<file path="src/rtl/pipe_latch_elastic.sv">
// pipe_latch_elastic: two-entry skid latch with flush and a saturating back-pressure counter
module pipe_latch_elastic #(
   parameter int WIDTH = 32,
   parameter int CNT_W = 16
) (
   input  logic             CLK,
   input  logic             RST,
   input  logic             flush,
   input  logic             in_valid,
   output logic             in_ready,
   input  logic [WIDTH-1:0] in_data,
   output logic             out_valid,
   input  logic             out_ready,
   output logic [WIDTH-1:0] out_data,
   output logic [1:0]       occupancy,
   output logic [CNT_W-1:0] stall_cnt
);
   logic [1:0]       count;
   logic [WIDTH-1:0] head;
   logic [WIDTH-1:0] skid;
   logic             push;
   logic             pop;
   assign in_ready  = count != 2'd2;
   assign out_valid = count != 2'd0;
   assign out_data  = head;
   assign occupancy = count;
   assign push      = in_valid & in_ready;
   assign pop       = out_valid & out_ready;
   // Entry storage, occupancy and stall counter; flush only clears occupancy, payload stays but becomes invisible
   always_ff @(posedge CLK) begin
      if (RST) begin
         count     <= 2'd0;
         head      <= '0;
         skid      <= '0;
         stall_cnt <= '0;
      end else begin
         if (out_valid && !out_ready && stall_cnt != {CNT_W{1'b1}})
            stall_cnt <= stall_cnt + {{(CNT_W-1){1'b0}}, 1'b1};
         if (flush)
            count <= 2'd0;
         else if (count == 2'd0) begin
            if (push) begin
               head  <= in_data;
               count <= 2'd1;
            end
         end else if (count == 2'd1) begin
            if (push && pop)
               head <= in_data;
            else if (push) begin
               skid  <= in_data;
               count <= 2'd2;
            end else if (pop)
               count <= 2'd0;
         end else if (pop) begin
            head  <= skid;
            count <= 2'd1;
         end
      end
   end
endmodule

</file>
<file path="config.mk">
export PLATFORM = ihp-sg13g2
export DESIGN_NAME = pipe_latch_elastic
export DESIGN_NICKNAME = d
export VERILOG_FILES = /design/src/rtl/pipe_latch_elastic.sv
export SDC_FILE = /design/constraint.sdc
export NUM_CORES = 1
export LEC_CHECK = 0
export BUFFER_PORTS_ARGS = -buffer_cell sg13g2_buf_2
export CAP_MARGIN = 40
export CORE_MARGIN = 20
export CORE_UTILIZATION = 50
export CTS_CLUSTER_DIAMETER = 120
export CTS_CLUSTER_SIZE = 7
export DETAILED_ROUTE_END_ITERATION = 10
export HOLD_SLACK_MARGIN = 0.05
export PLACE_DENSITY = 0.83
export RECOVER_POWER = 100
export SLEW_MARGIN = 25
export SYNTH_ARGS = -nofsm -noshare
export SYNTH_HDL_FRONTEND = slang
export SYNTH_SLANG_ARGS = --single-unit
export TNS_END_PERCENT = 100
</file>
<file path="constraint.sdc">
create_clock -name CLK -period 3.5 [get_ports CLK]
set_clock_uncertainty 0.1 [all_clocks]
set_input_delay 1.05 -clock CLK [delete_from_list [all_inputs] [get_ports CLK]]
set_output_delay 1.05 -clock CLK [all_outputs]
set_load 0.03 [all_outputs]
</file>
<file path="ihp-sg13g2_excerpts/config.mk">
# Some lines of ihp-sg13g2/config.mk
# The design's config.mk overrides what is set with ?=.
export DONT_USE_CELLS += \
sg13g2_lgcp_1 \
sg13g2_sighold \
sg13g2_slgcp_1 \
sg13g2_dfrbp_2
export MIN_ROUTING_LAYER    ?= Metal2
export MAX_ROUTING_LAYER    ?= Metal5
</file>
<file path="ihp-sg13g2_excerpts/tech.lef">
# Some lines of ihp-sg13g2/lef/sg13g2_tech.lef
LAYER Metal2
  TYPE ROUTING ;
  DIRECTION VERTICAL ;
  PITCH 0.48 ;
  WIDTH 0.20 ;
END Metal2
LAYER Metal3
  TYPE ROUTING ;
  DIRECTION HORIZONTAL ;
  PITCH 0.42 ;
  WIDTH 0.20 ;
END Metal3
LAYER Metal4
  TYPE ROUTING ;
  DIRECTION VERTICAL ;
  PITCH 0.48 ;
  WIDTH 0.20 ;
END Metal4
LAYER Metal5
  TYPE ROUTING ;
  DIRECTION HORIZONTAL ;
  PITCH 0.42 ;
  WIDTH 0.20 ;
END Metal5
# Some lines of ihp-sg13g2/lef/sg13g2_stdcell.lef
SITE CoreSite
  CLASS CORE ;
  SIZE 0.48 BY 3.78 ;
END CoreSite
</file>
<file path="ihp-sg13g2_excerpts/setRC.tcl">
# Some lines of ihp-sg13g2/setRC.tcl
# kohm/um and pF/um, for estimates until the routed wires are extracted.
set_layer_rc -layer Metal2 -resistance 2.53519E-03 -capacitance 1.69121E-04
set_layer_rc -layer Metal3 -resistance 1.54329E-03 -capacitance 1.82832E-04
set_layer_rc -layer Metal4 -resistance 6.31424E-04 -capacitance 1.66454E-04
set_layer_rc -layer Metal5 -resistance 6.84051E-04 -capacitance 8.57431E-05
set_wire_rc -signal -resistance 2.07259E-03 -capacitance 1.73072E-04
set_wire_rc -clock -resistance 2.48603E-03 -capacitance 1.44812E-04
</file>
<file path="ihp-sg13g2_excerpts/cells.lib">
/* Parts of the Liberty data used for synthesis and timing (excerpt, values as in the source). It
   holds, for a selection of cell families, the type with the most instances after synthesis of the
   first run. It also covers part of the worst setup path after synthesis of the first run. Delay
   tables are given for some arcs of that path, cut to the rows and columns near its slews and
   loads. Further tables are examples, with their first few index points only. Everything else is
   left out. */
/* ihp-sg13g2/lib/sg13g2_stdcell_typ_1p20V_25C.lib */
library (sg13g2_stdcell_typ_1p20V_25C) {
  delay_model : table_lookup;
  capacitive_load_unit (1,pf);
  leakage_power_unit : "1pW";
  time_unit : "1ns";
  voltage_unit : "1V";
  nom_temperature : 25;
  nom_voltage : 1.2;
  operating_conditions (sg13g2_stdcell_typ_1p20V_25C) {
    process : 1;
    temperature : 25;
    voltage : 1.2;
  }
  power_lut_template (POWER_7x7ds1) {
    variable_1 : input_transition_time;
    variable_2 : total_output_net_capacitance;
  }
  lu_table_template (TIMING_DELAY_7x7ds1) {
    variable_1 : input_net_transition;
    variable_2 : total_output_net_capacitance;
  }
  power_lut_template (passive_POWER_7x1ds1) {
    variable_1 : input_transition_time;
  }
  cell (sg13g2_a21oi_1) {
    area : 9.072;
    cell_leakage_power : 114.477;
    pin (Y) {
      direction : "output";
      function : "!((A1*A2)+B1)";
      internal_power () {
        related_pin : "B1";
        rise_power (POWER_7x7ds1) {
          index_1 ("0.0186, 0.0966");
          index_2 ("0.001, 0.0234, 0.039");
          values ( \
            "0.00220478, 0.00264468, 0.0026041", \
            "0.00214634, 0.00240001, 0.00244723" \
          );
        }
      }
    }
    pin (A1) {
      direction : "input";
      capacitance : 0.00301392;
      rise_capacitance : 0.00298592;
      fall_capacitance : 0.00304192;
    }
    pin (A2) {
      direction : "input";
      capacitance : 0.00304949;
      rise_capacitance : 0.00309582;
      fall_capacitance : 0.00300316;
    }
    pin (B1) {
      direction : "input";
      capacitance : 0.00287829;
      rise_capacitance : 0.0029488;
      fall_capacitance : 0.00280779;
    }
  }
  cell (sg13g2_buf_1) {
    area : 7.2576;
    pin (X) {
      direction : "output";
      function : "A";
      timing () {
        related_pin : "A";
        timing_sense : positive_unate;
        timing_type : combinational;
        cell_rise (TIMING_DELAY_7x7ds1) {
          index_1 ("0.0186, 0.0966");
          index_2 ("0.0234, 0.039, 0.0648");
          values ( \
            "0.115315, 0.158891, 0.230819", \
            "0.149228, 0.192875, 0.26469" \
          );
        }
      }
    }
    pin (A) {
      direction : "input";
      capacitance : 0.00226339;
      rise_capacitance : 0.00229273;
      fall_capacitance : 0.00223405;
    }
  }
  cell (sg13g2_buf_2) {
    area : 9.072;
    pin (X) {
      direction : "output";
      function : "A";
      timing () {
        related_pin : "A";
        timing_sense : positive_unate;
        timing_type : combinational;
        cell_rise (TIMING_DELAY_7x7ds1) {
          index_1 ("0.174, 0.3294");
          index_2 ("0.001, 0.0468");
          values ( \
            "0.117733, 0.190429", \
            "0.152792, 0.229717" \
          );
        }
      }
    }
    pin (A) {
      direction : "input";
      capacitance : 0.00261926;
      rise_capacitance : 0.002663;
      fall_capacitance : 0.00257552;
    }
  }
  cell (sg13g2_dfrbpq_1) {
    area : 48.9888;
    cell_leakage_power : 510.516;
    pin (Q) {
      direction : "output";
      function : "IQ";
      timing () {
        related_pin : "CLK";
        timing_sense : non_unate;
        timing_type : rising_edge;
        cell_rise (TIMING_DELAY_7x7ds1) {
          index_1 ("0.0186, 0.0966, 0.174");
          index_2 ("0.039, 0.0648");
          values ( \
            "0.264872, 0.336742", \
            "0.303134, 0.374646", \
            "0.328671, 0.400172" \
          );
        }
      }
    }
    pin (CLK) {
      direction : "input";
      capacitance : 0.00276968;
      rise_capacitance : 0.00296935;
      fall_capacitance : 0.00253673;
      internal_power () {
        rise_power (passive_POWER_7x1ds1) {
          index_1 ("0.0186, 0.0966");
          values ( \
            "0.0110468, 0.0106605" \
          );
        }
      }
    }
    pin (D) {
      direction : "input";
      capacitance : 0.00141962;
      rise_capacitance : 0.00140953;
      fall_capacitance : 0.00142972;
    }
    pin (RESET_B) {
      direction : "input";
      capacitance : 0.00508666;
      rise_capacitance : 0.00509659;
      fall_capacitance : 0.00507838;
    }
    ff (IQ,IQN) {
      clear : "RESET_B'";
      clocked_on : "CLK";
      next_state : "D";
    }
  }
  cell (sg13g2_nand2_1) {
    area : 7.2576;
    cell_leakage_power : 81.2456;
    pin (Y) {
      direction : "output";
      function : "!(A*B)";
    }
    pin (A) {
      direction : "input";
      capacitance : 0.00288593;
      rise_capacitance : 0.00292764;
      fall_capacitance : 0.00284422;
    }
    pin (B) {
      direction : "input";
      capacitance : 0.00297812;
      rise_capacitance : 0.00309603;
      fall_capacitance : 0.0028602;
    }
  }
  cell (sg13g2_nand2b_1) {
    area : 9.072;
    pin (Y) {
      direction : "output";
      function : "!(!A_N*B)";
      timing () {
        related_pin : "B";
        timing_sense : negative_unate;
        timing_type : combinational;
        cell_fall (TIMING_DELAY_7x7ds1) {
          index_1 ("0.0966, 0.174");
          index_2 ("0.0234, 0.039");
          values ( \
            "0.167966, 0.232847", \
            "0.198831, 0.266945" \
          );
        }
      }
    }
    pin (A_N) {
      direction : "input";
      capacitance : 0.00224218;
      rise_capacitance : 0.0022721;
      fall_capacitance : 0.00221226;
    }
    pin (B) {
      direction : "input";
      capacitance : 0.00302537;
      rise_capacitance : 0.00314371;
      fall_capacitance : 0.00290704;
    }
  }
}
</file>
## Yosys cells after proc, flatten, opt, wreduce, memory -nomap -nowiden

Cells that the tools add are included.

| word-level totals | value |
|---|---|
| register bits | 82 |
| latch bits | 0 |
| RAM bits | 0 |
| bits in read-only memories | 0 |
| input port bits | 37 |
| output and inout port bits | 52 |
| logic and storage cells | 40 |
| memories | 0 |

| operators by class | value |
|---|---|
| $add $sub $neg | 1 |
| multipliers | 0 |
| div/mod/pow operators | 0 |
| magnitude comparators | 0 |
| equal/unequal tests | 7 |
| shift operators | 0 |
| multiplexer cells | 12 |
| bitwise logic cells | 5 |
| reduce and logical (&&, ||, !) cells | 11 |

Operator list:

| cell | count |
|---|---|
| $mux 32 | 5 |
| $add 16x1->16 const B | 1 |
| $ne 16x16->1 const B | 1 |
| $mux 2 | 7 |
| $reduce_and 4->1 | 2 |
| $reduce_and 5->1 | 1 |
| $ne 2x2->1 const B | 2 |
| $ne 4x3->1 const B | 1 |
| $logic_and 1x1->1 | 3 |
| $ne 3x2->1 const B | 1 |
| $ne 3x3->1 const B | 1 |
| $not 1->1 | 3 |
| $reduce_bool 3->1 | 1 |
| $and 1x1->1 | 2 |
| $eq 2x1->1 const B | 1 |
| $logic_not 2->1 | 1 |
| $reduce_bool 2->1 | 1 |
| $reduce_or 2->1 | 1 |
| $logic_not 1->1 | 1 |

## Logic depth before layout (Yosys ltp)

Gate-level depths: netlist of the first run.

| depth | value |
|---|---|
| depth after elaboration | 7 |
| mapped depth | 7 |
| mapped depth without buffers | 5 |

## Worst setup path before layout of the first run

Ideal clock, no wire load.

| path | value |
|---|---|
| kind | reg2out |
| start point | reg count[1] (netlist: occupancy[1]) |
| end point | out in_ready |
| data arrival time | 776 ps |
| required time | 2,350 ps |
| setup slack | 1,574 ps |
| cell stages (with the launch flop) | 4 |
| path buffers | 2 |
| path through | dfrbpq_1 > buf_2 > buf_1 > nand2b_1 |

| between the ends | value |
|---|---|
| cells in the longest elaborated chain, start to end | 1 |

Ends and longest elaborated chain:

| what | RTL line | text |
|---|---|---|
| start: declaration | 18 | `logic [1:0] count;` |
| start signal: assignment | 32 | `count <= 2'd0;` |
| start signal: assignment | 40 | `count <= 2'd0;` |
| start signal: assignment | 44 | `count <= 2'd1;` |
| $ne 2x2->1 | 23 | `assign in_ready = count != 2'd2;` |
| end: declaration | 10 | `output logic in_ready,` |

Every way passes these cells.

## Worst setup path in the final report of the first run

| path | value |
|---|---|
| start point | reg count[1] (netlist: occupancy[1]) |
| end point | out out_valid |

| between the ends | value |
|---|---|
| cells in the longest elaborated chain, start to end | 1 |

Ends and longest elaborated chain:

| what | RTL line | text |
|---|---|---|
| $reduce_bool 2->1 | 24 | `assign out_valid = count != 2'd0;` |
| end: declaration | 12 | `output logic out_valid,` |

Every way passes these cells.

## Use of the excerpt's cells after synthesis of the first run

Instances and area:

| cell | count | area of all instances (µm²) |
|---|---|---|
| dfrbpq_1 | 82 | 4,017.1 |
| a21oi_1 | 76 | 689.5 |
| nand2_1 | 67 | 486.3 |
| buf_1 | 16 | 116.1 |
| buf_2 | 4 | 36.3 |
| nand2b_1 | 1 | 9.1 |
| other types (24) | 223 | 2,451.3 |
| all cells | 469 | 7,805.5 |

## Worst setup path after synthesis of the first run, arc by arc

Ideal clock, no wire load.

| launch | value |
|---|---|
| kind | reg2out |
| clock arrival at the launching flip-flop | 0.0000 ns |

Arc by arc:

| cell | timing arc | transitions | input slew (ns) | load (pF) | cell delay (ns) |
|---|---|---|---|---|---|
| dfrbpq_1 | CLK -> Q | rise -> rise | 0.0000 | 0.0413 | 0.2623 |
| buf_2 | A -> X | rise -> rise | 0.1750 | 0.0279 | 0.1607 |
| buf_1 | A -> X | rise -> rise | 0.0715 | 0.0270 | 0.1482 |
| nand2b_1 | B -> Y | rise -> fall | 0.1182 | 0.0300 | 0.2044 |

| end of the path | value |
|---|---|
| data arrival time | 0.7757 ns |
| required time | 2.3500 ns |
| setup slack | 1.5743 ns |

==> results.md, run 1 <==
- Nets: 704
- Critical Path AT: 1130 ps
- GRT overflow: 0
- Max H-tree Level: 4
- CTS tree: built
- CTS Hold Bufs: 0
- Clk sink count: 82
- WP data required: 2350 ps
- Highest Clock Rate: 439 MHz
- WL Metal4: 288 um
- CP Buf/Inv Count: 3
- Inserted Clock Buffers: 17
- Skew-Pair Late Insertion Delay: 330 ps
- Area Overhead vs Synth: 18.5%
- DRT iter0 DRCs: 223
- Yosys warnings: 1
- Post-route ant nets: 0
- Global-route wire length before repair: 23.8 mm
- Starting Density: 0.519
- FP Rows: 32
- TNS Setup: 0 ps
- Status: finished, violations left
- Post-synthesis cell area: 7810 um2
- Port-buffer cells: 88
- Mean post-synth cell area: 16.6 um2
- Final core utilization: 0.615
- Gr usage total: 0.0768
- Fin crit share: 0.651
- Post-Syn Instances: 469
- Crit-path cells: buf_1 > nor2_1 > inv_4 > buf_2
- Vias in the first global route: 3,710
- RSZ-0062 raised after global routing: false
- Finish-stage setup viols: 0
- Fin crit period: 2280 ps
- Post-CTS setup buffer count: 0
- Maximum clock path buffer count: 2
- Hold Fails Final Rpt: 0
- Die ar.: 27,200 um2
- Clock-pin slew on the worst setup and hold paths: 30 ps
- Number of remaining DRC errors: 0
- Rel. slew slack: 0.815
- Pins over their fanout limit: 1
- Final WL: 15.0 mm
- Core area: 15,000 um2
- Total number of vias: 3,649
- DR pass1 iterations: 4
- Die Wd: 165 um
- Flops & latches, synth: 82
- Worst-Margin Slew: 465 ps
- Final Max Slew Viols: 0
- Critical path class: flip-flop to primary output
- WL Metal2: 8.28 mm
- CP max stage cell: dfrbpq_1
- Seq/Total Area, Yosys: 0.515
- Fraction of layout cells with a size suffix above 1: 0.0957
- Dpl hpwl: 12.1 mm
- GP Congestion: 0.548
- PD cells: 222 nW/um2
- Failing checks: max-fanout violations
- DR vias/cell: 5.37
- Worst-path maximum fanout: 8
- WL/cell: 22.2 um
- Root Buffer: buf_4
- IO Pins: 89
- PostCTS Resize Cnt: 0
- Top FF cell, synth: dfrbpq_1
- CP Capture Type: primary output
- Diodes inserted: 0
- Max Cap Viol: 0
- Initial antenna violation count: 0
- Tapcells: 0
- Fill count: 878
- DR WL Metal3: 6.48 mm
- Maximum VDD drop: 5100 uV
- CP startpoint kind: flip-flop
- HP Class: flip-flop to flip-flop
- Max stage delay on crit path: 220 ps
- Largest net degree at the start of global routing: 17
- Static Leak: 388 nW
- Die Y-Extent: 165 um
- Netlist cell types: 30
- Cell family with most CP delay: buffers and inverters
[worst reg2reg max path: cells and delay by family, from the launching register on]
family          cells  stage delay (ps)
compound gates      1              380
simple gates        3              380
flops               1              220
buf+inv             4              680
[sequential cells by signal (all words and copies together) (netlist names)]
| name | flops |
|---|---|
| out_data | 32 |
| skid | 32 |
| stall_cnt | 16 |
| occupancy | 2 |
[report_power, final]
part / total (mW) / switching, mW / internal (mW)
combinational: 0.133 / 0.0882 / 0.0446
clock: 0.610 / 0.253 / 0.357
sequential: 1.31 / 0.00982 / 1.30
[logic make-up (layout without fill, tap and decap cells)]
kind of cell           Yosys count  in the layout  synth area share
other                            1             82          0.000930
and+or+nand+nor                252            252             0.308
muxes                            5              5            0.0116
DFF                             82             82             0.515
buffers and inverters           44            173            0.0637
AOI/OAI and AO/OA               85             85             0.101
[layout by cell type (no fill, tap or decap), drive strengths merged]
cell / instances
nand3b: 1
dfrbpq: 82
nand2b: 1
nand2: 68
nor4: 3
and2: 64
mux2: 5
nand3: 5
tiehi: 82
nor2: 46
nor3: 44
o21ai: 6
and3: 1
nor2b: 7
a221oi: 3
inv: 26
nand4: 7
a21oi: 76
and4: 3
or3: 2
buf: 147
[area by class of cell]
class | instances | area [um2] | area share
Clock inverter | 14 | 76.2 | 0.00824
Inverter | 12 | 70.8 | 0.00765
Sequential cell | 82 | 4020 | 0.434
Tie cell | 82 | 595 | 0.0644
Timing Repair Buffer | 130 | 1010 | 0.109
Multi-Input combinational cell | 342 | 3090 | 0.334
Clock buffer | 17 | 392 | 0.0424
[per-stage QoR]
step | hold slack [ps] | setup WS [ps] | power [mW] | instances | cell area, um2
global placement | 184 | 1060 | 1.46 | 648 | 9070
detailed placement | 189 | 981 | 1.47 | 648 | 9070
finish | 198 | 1220 | 2.05 | 679 | 9250
global route | 214 | 1110 | 2.12 | 679 | 9250
floorplan | 176 | 1570 | 1.42 | 550 | 8390
CTS | 199 | 1270 | 2.08 | 679 | 9540
[per-layer routing]
layer   up-vias  GRT usage  part of all wire
Metal3       63      0.117              0.43
Metal2     1627      0.200              0.55
Metal5        -          0                 0
Metal4        0          0             0.019
Metal1     1959          -                 -
[cell usage after synthesis (2+ instances only)]
cell,count,area (um2)
nand4_1,7,76.2
nor2_1,45,327
a221oi_1,3,43.5
nor3_2,34,555
a21oi_1,76,689
inv_1,11,59.9
nor2b_1,7,63.5
and2_1,64,581
and4_1,3,43.5
buf_8,11,259
mux2_1,5,90.7
nand2_1,67,486
dfrbpq_1,82,4020
buf_2,4,36.3
o21ai_1,6,54.4
nand3_1,5,45.4
nor4_2,2,43.5
nor3_1,10,90.7
buf_1,16,116
[worst paths after layout]
kind,startpoint,to,slack (ps),cells after the start
max,occupancy[1]$_SDFFE_PP0P_,out_valid,1220,4
min,skid[23]$_SDFFE_PP0P_,skid[23]$_SDFFE_PP0P_,200,2
min reg2reg,skid[23]$_SDFFE_PP0P_,skid[23]$_SDFFE_PP0P_,200,2
max reg2reg,occupancy[1]$_SDFFE_PP0P_,out_data[7]$_SDFFE_PP0P_,1600,8
No activity file was read; power rests on OpenSTA's default activity.
==> inputs of run 2 (changes only) <==
- clock period: 3.5 -> 2.3 ns (I/O delays scaled with it)
==> run 2 against run 1 <==
Against the previous run: the run still ends with max-fanout violations unresolved; final area up 0.55%; first-iteration DRC count down 28%; final cell count up 0.74%; worst setup slack worse by 920 ps; die area unchanged; clock power up 52%; power up 52%; combinational power up 55%; count of clock-buffer cells in the layout unchanged; register-to-register slack worse by 1100 ps; critical path type unchanged; largest cell class unchanged; highest routed layer unchanged.
==> results.md, run 2 (synthesis gave the netlist of run 1 again) <==
- Post-CTS setup buffer count: 0
- CTS Hold Bufs: 0
- Dpl hpwl: 12.0 mm
- Root Buffer: buf_4
- Clk sink count: 82
- Gr usage total: 0.0758
- Status: finished, violations left
- Clock group share of total power: 0.297
- DRT iter0 DRCs: 161
- Tapcells: 0
- Rel. slew slack: 0.766
- P_int: 2.59 mW
- CTS tree: built
- Failing checks: max-fanout violations
- GP Congestion: 0.550
- Diodes inserted: 0
- Hold wc startpoint: skid[18]$_SDFFE_PP0P_
- Multi-input combinational cell area: 3100 um2
- Max Cap Viol: 0
- Global-route wire length before repair: 23.5 mm
- Port-buffer cells: 88
- FP Rows: 32
- Core area: 15,000 um2
- Comb pwr share: 0.066
- Hold Fails Final Rpt: 0
- PD cells: 336 nW/um2
- Critical path class: flip-flop to primary output
- DR vias/cell: 5.33
- CP Capture Type: primary output
- Number of remaining DRC errors: 0
- Clock-pin slew on the worst setup and hold paths: 40 ps
- Final Max Slew Viols: 0
- Finish-stage setup viols: 0
- Static Leak: 393 nW
- GRT overflow: 0
- IO Pins: 89
- Initial antenna violation count: 0
- CP startpoint kind: flip-flop
- Maximum VDD drop: 7770 uV
- Switching Share: 0.171
- Most frequent cells in the layout: buf_1, dfrbpq_1, tiehi
- Maximum clock path buffer count: 2
- HP Class: flip-flop to flip-flop
- Fraction of layout cells with a size suffix above 1: 0.101
- Fin crit share: 0.870
- Die Y-Extent: 165 um
- Nets: 709
- Total number of vias: 3,643
- PostCTS Resize Cnt: 0
- Hold endpoint: skid[18]$_SDFFE_PP0P_
- Most common cell after layout, fill and taps aside: buf_1
- WL/cell: 21.8 um
- WP data required: 1510 ps
- Starting Density: 0.519
- Switch Pwr: 0.536 mW
- Reg2Reg Setup Slack: 540 ps
- Final WL: 14.9 mm
- Final core utilization: 0.618
- Worst-Margin Slew: 587 ps
- Critical Path AT: 1210 ps
- Worst-path maximum fanout: 8
- Area Overhead vs Synth: 19.1%
- Fin crit period: 2000 ps
- DR pass1 iterations: 4
- Storage element area: 4020 um2
- Skew-Pair Late Insertion Delay: 340 ps
- Highest Clock Rate: 500 MHz
- Largest net degree at the start of global routing: 17
- TNS Setup: 0 ps
- Fill count: 829
- Die Wd: 165 um
- RSZ-0062 raised after global routing: false
- Max H-tree Level: 4
- Inserted Clock Buffers: 17
- Pins over their fanout limit: 1
- Die ar.: 27,200 um2
- Crit Reg-Reg Endpoint: stall_cnt[10]$_SDFFE_PP0P_
- FF-to-FF Start: occupancy[1]$_SDFFE_PP0P_
- Worst Reg-to-Reg Cells: 6
- Vias in the first global route: 3,721
- Flop pwr share: 0.637
- Post-route ant nets: 0
- WHS Path Cells: 2
## run 2: changes by cell type in the layout (fill, tap and decap cells not counted), sizes merged
cell / before / now
buf: 147 / 152
## run 2: critical path, cell delays in order (launching register included)
cell and delay (ps):
dfrbpq_1 210, buf_1 160, nor2_1 160, inv_1 170
buf_1 180
## run 2: stage by stage
step | setup WS [ps] | hold WS [ps] | cell area [um2] | std cells | power [mW]
global route | 207 | 210 | 9300 | 684 | 3.22
global placement | 418 | 183 | 9110 | 653 | 2.23
CTS | 440 | 197 | 9580 | 684 | 3.16
detailed placement | 360 | 187 | 9110 | 653 | 2.24
floorplan | 734 | 176 | 8390 | 550 | 2.16
finish | 298 | 196 | 9300 | 684 | 3.13
## run 2: worst max-delay path by stage
| stage | startpoint | end | slack [ps] |
|---|---|---|---|
| floorplan | occupancy[1]$_SDFFE_PP0P_ | in_ready | 730 |
| global placement | out_ready | skid[5]$_SDFFE_PP0P_ | 420 |
| detailed placement | out_ready | skid[6]$_SDFFE_PP0P_ | 360 |
| CTS | occupancy[1]$_SDFFE_PP0P_ | out_valid | 440 |
| global route | occupancy[1]$_SDFFE_PP0P_ | out_valid | 210 |
| finish | occupancy[1]$_SDFFE_PP0P_ | out_valid | 300 |
## run 2: final cells by class
type	count	share of cell area
Clock buffer	17	0.0422
Clock inverter	14	0.00820
Inverter	12	0.00703
Multi-Input combinational cell	342	0.334
Sequential cell	82	0.432
Tie cell	82	0.0640
Timing Repair Buffer	135	0.113
## run 2: per-layer routing
layer | vias up | global-route usage | routed length [um] | share of wire
Metal3 | 52 | 0.116 | 6480 | 0.43
Metal4 | 0 | 0 | 280 | 0.019
Metal5 | - | 0 | 0 | 0
Metal2 | 1622 | 0.196 | 8180 | 0.55
Metal1 | 1969 | - | - | -
## run 2: power groups by stage
stage / Combinational (mW) / Sequential [mW] / Clock (mW)
3_5_place_dp: 0.224 / 2.01 / 0
2_1_floorplan: 0.116 / 2.05 / 0
5_1_grt: 0.228 / 1.99 / 0.994
4_1_cts: 0.225 / 1.99 / 0.944
6_report: 0.206 / 1.99 / 0.929
3_3_place_gp: 0.217 / 2.01 / 0
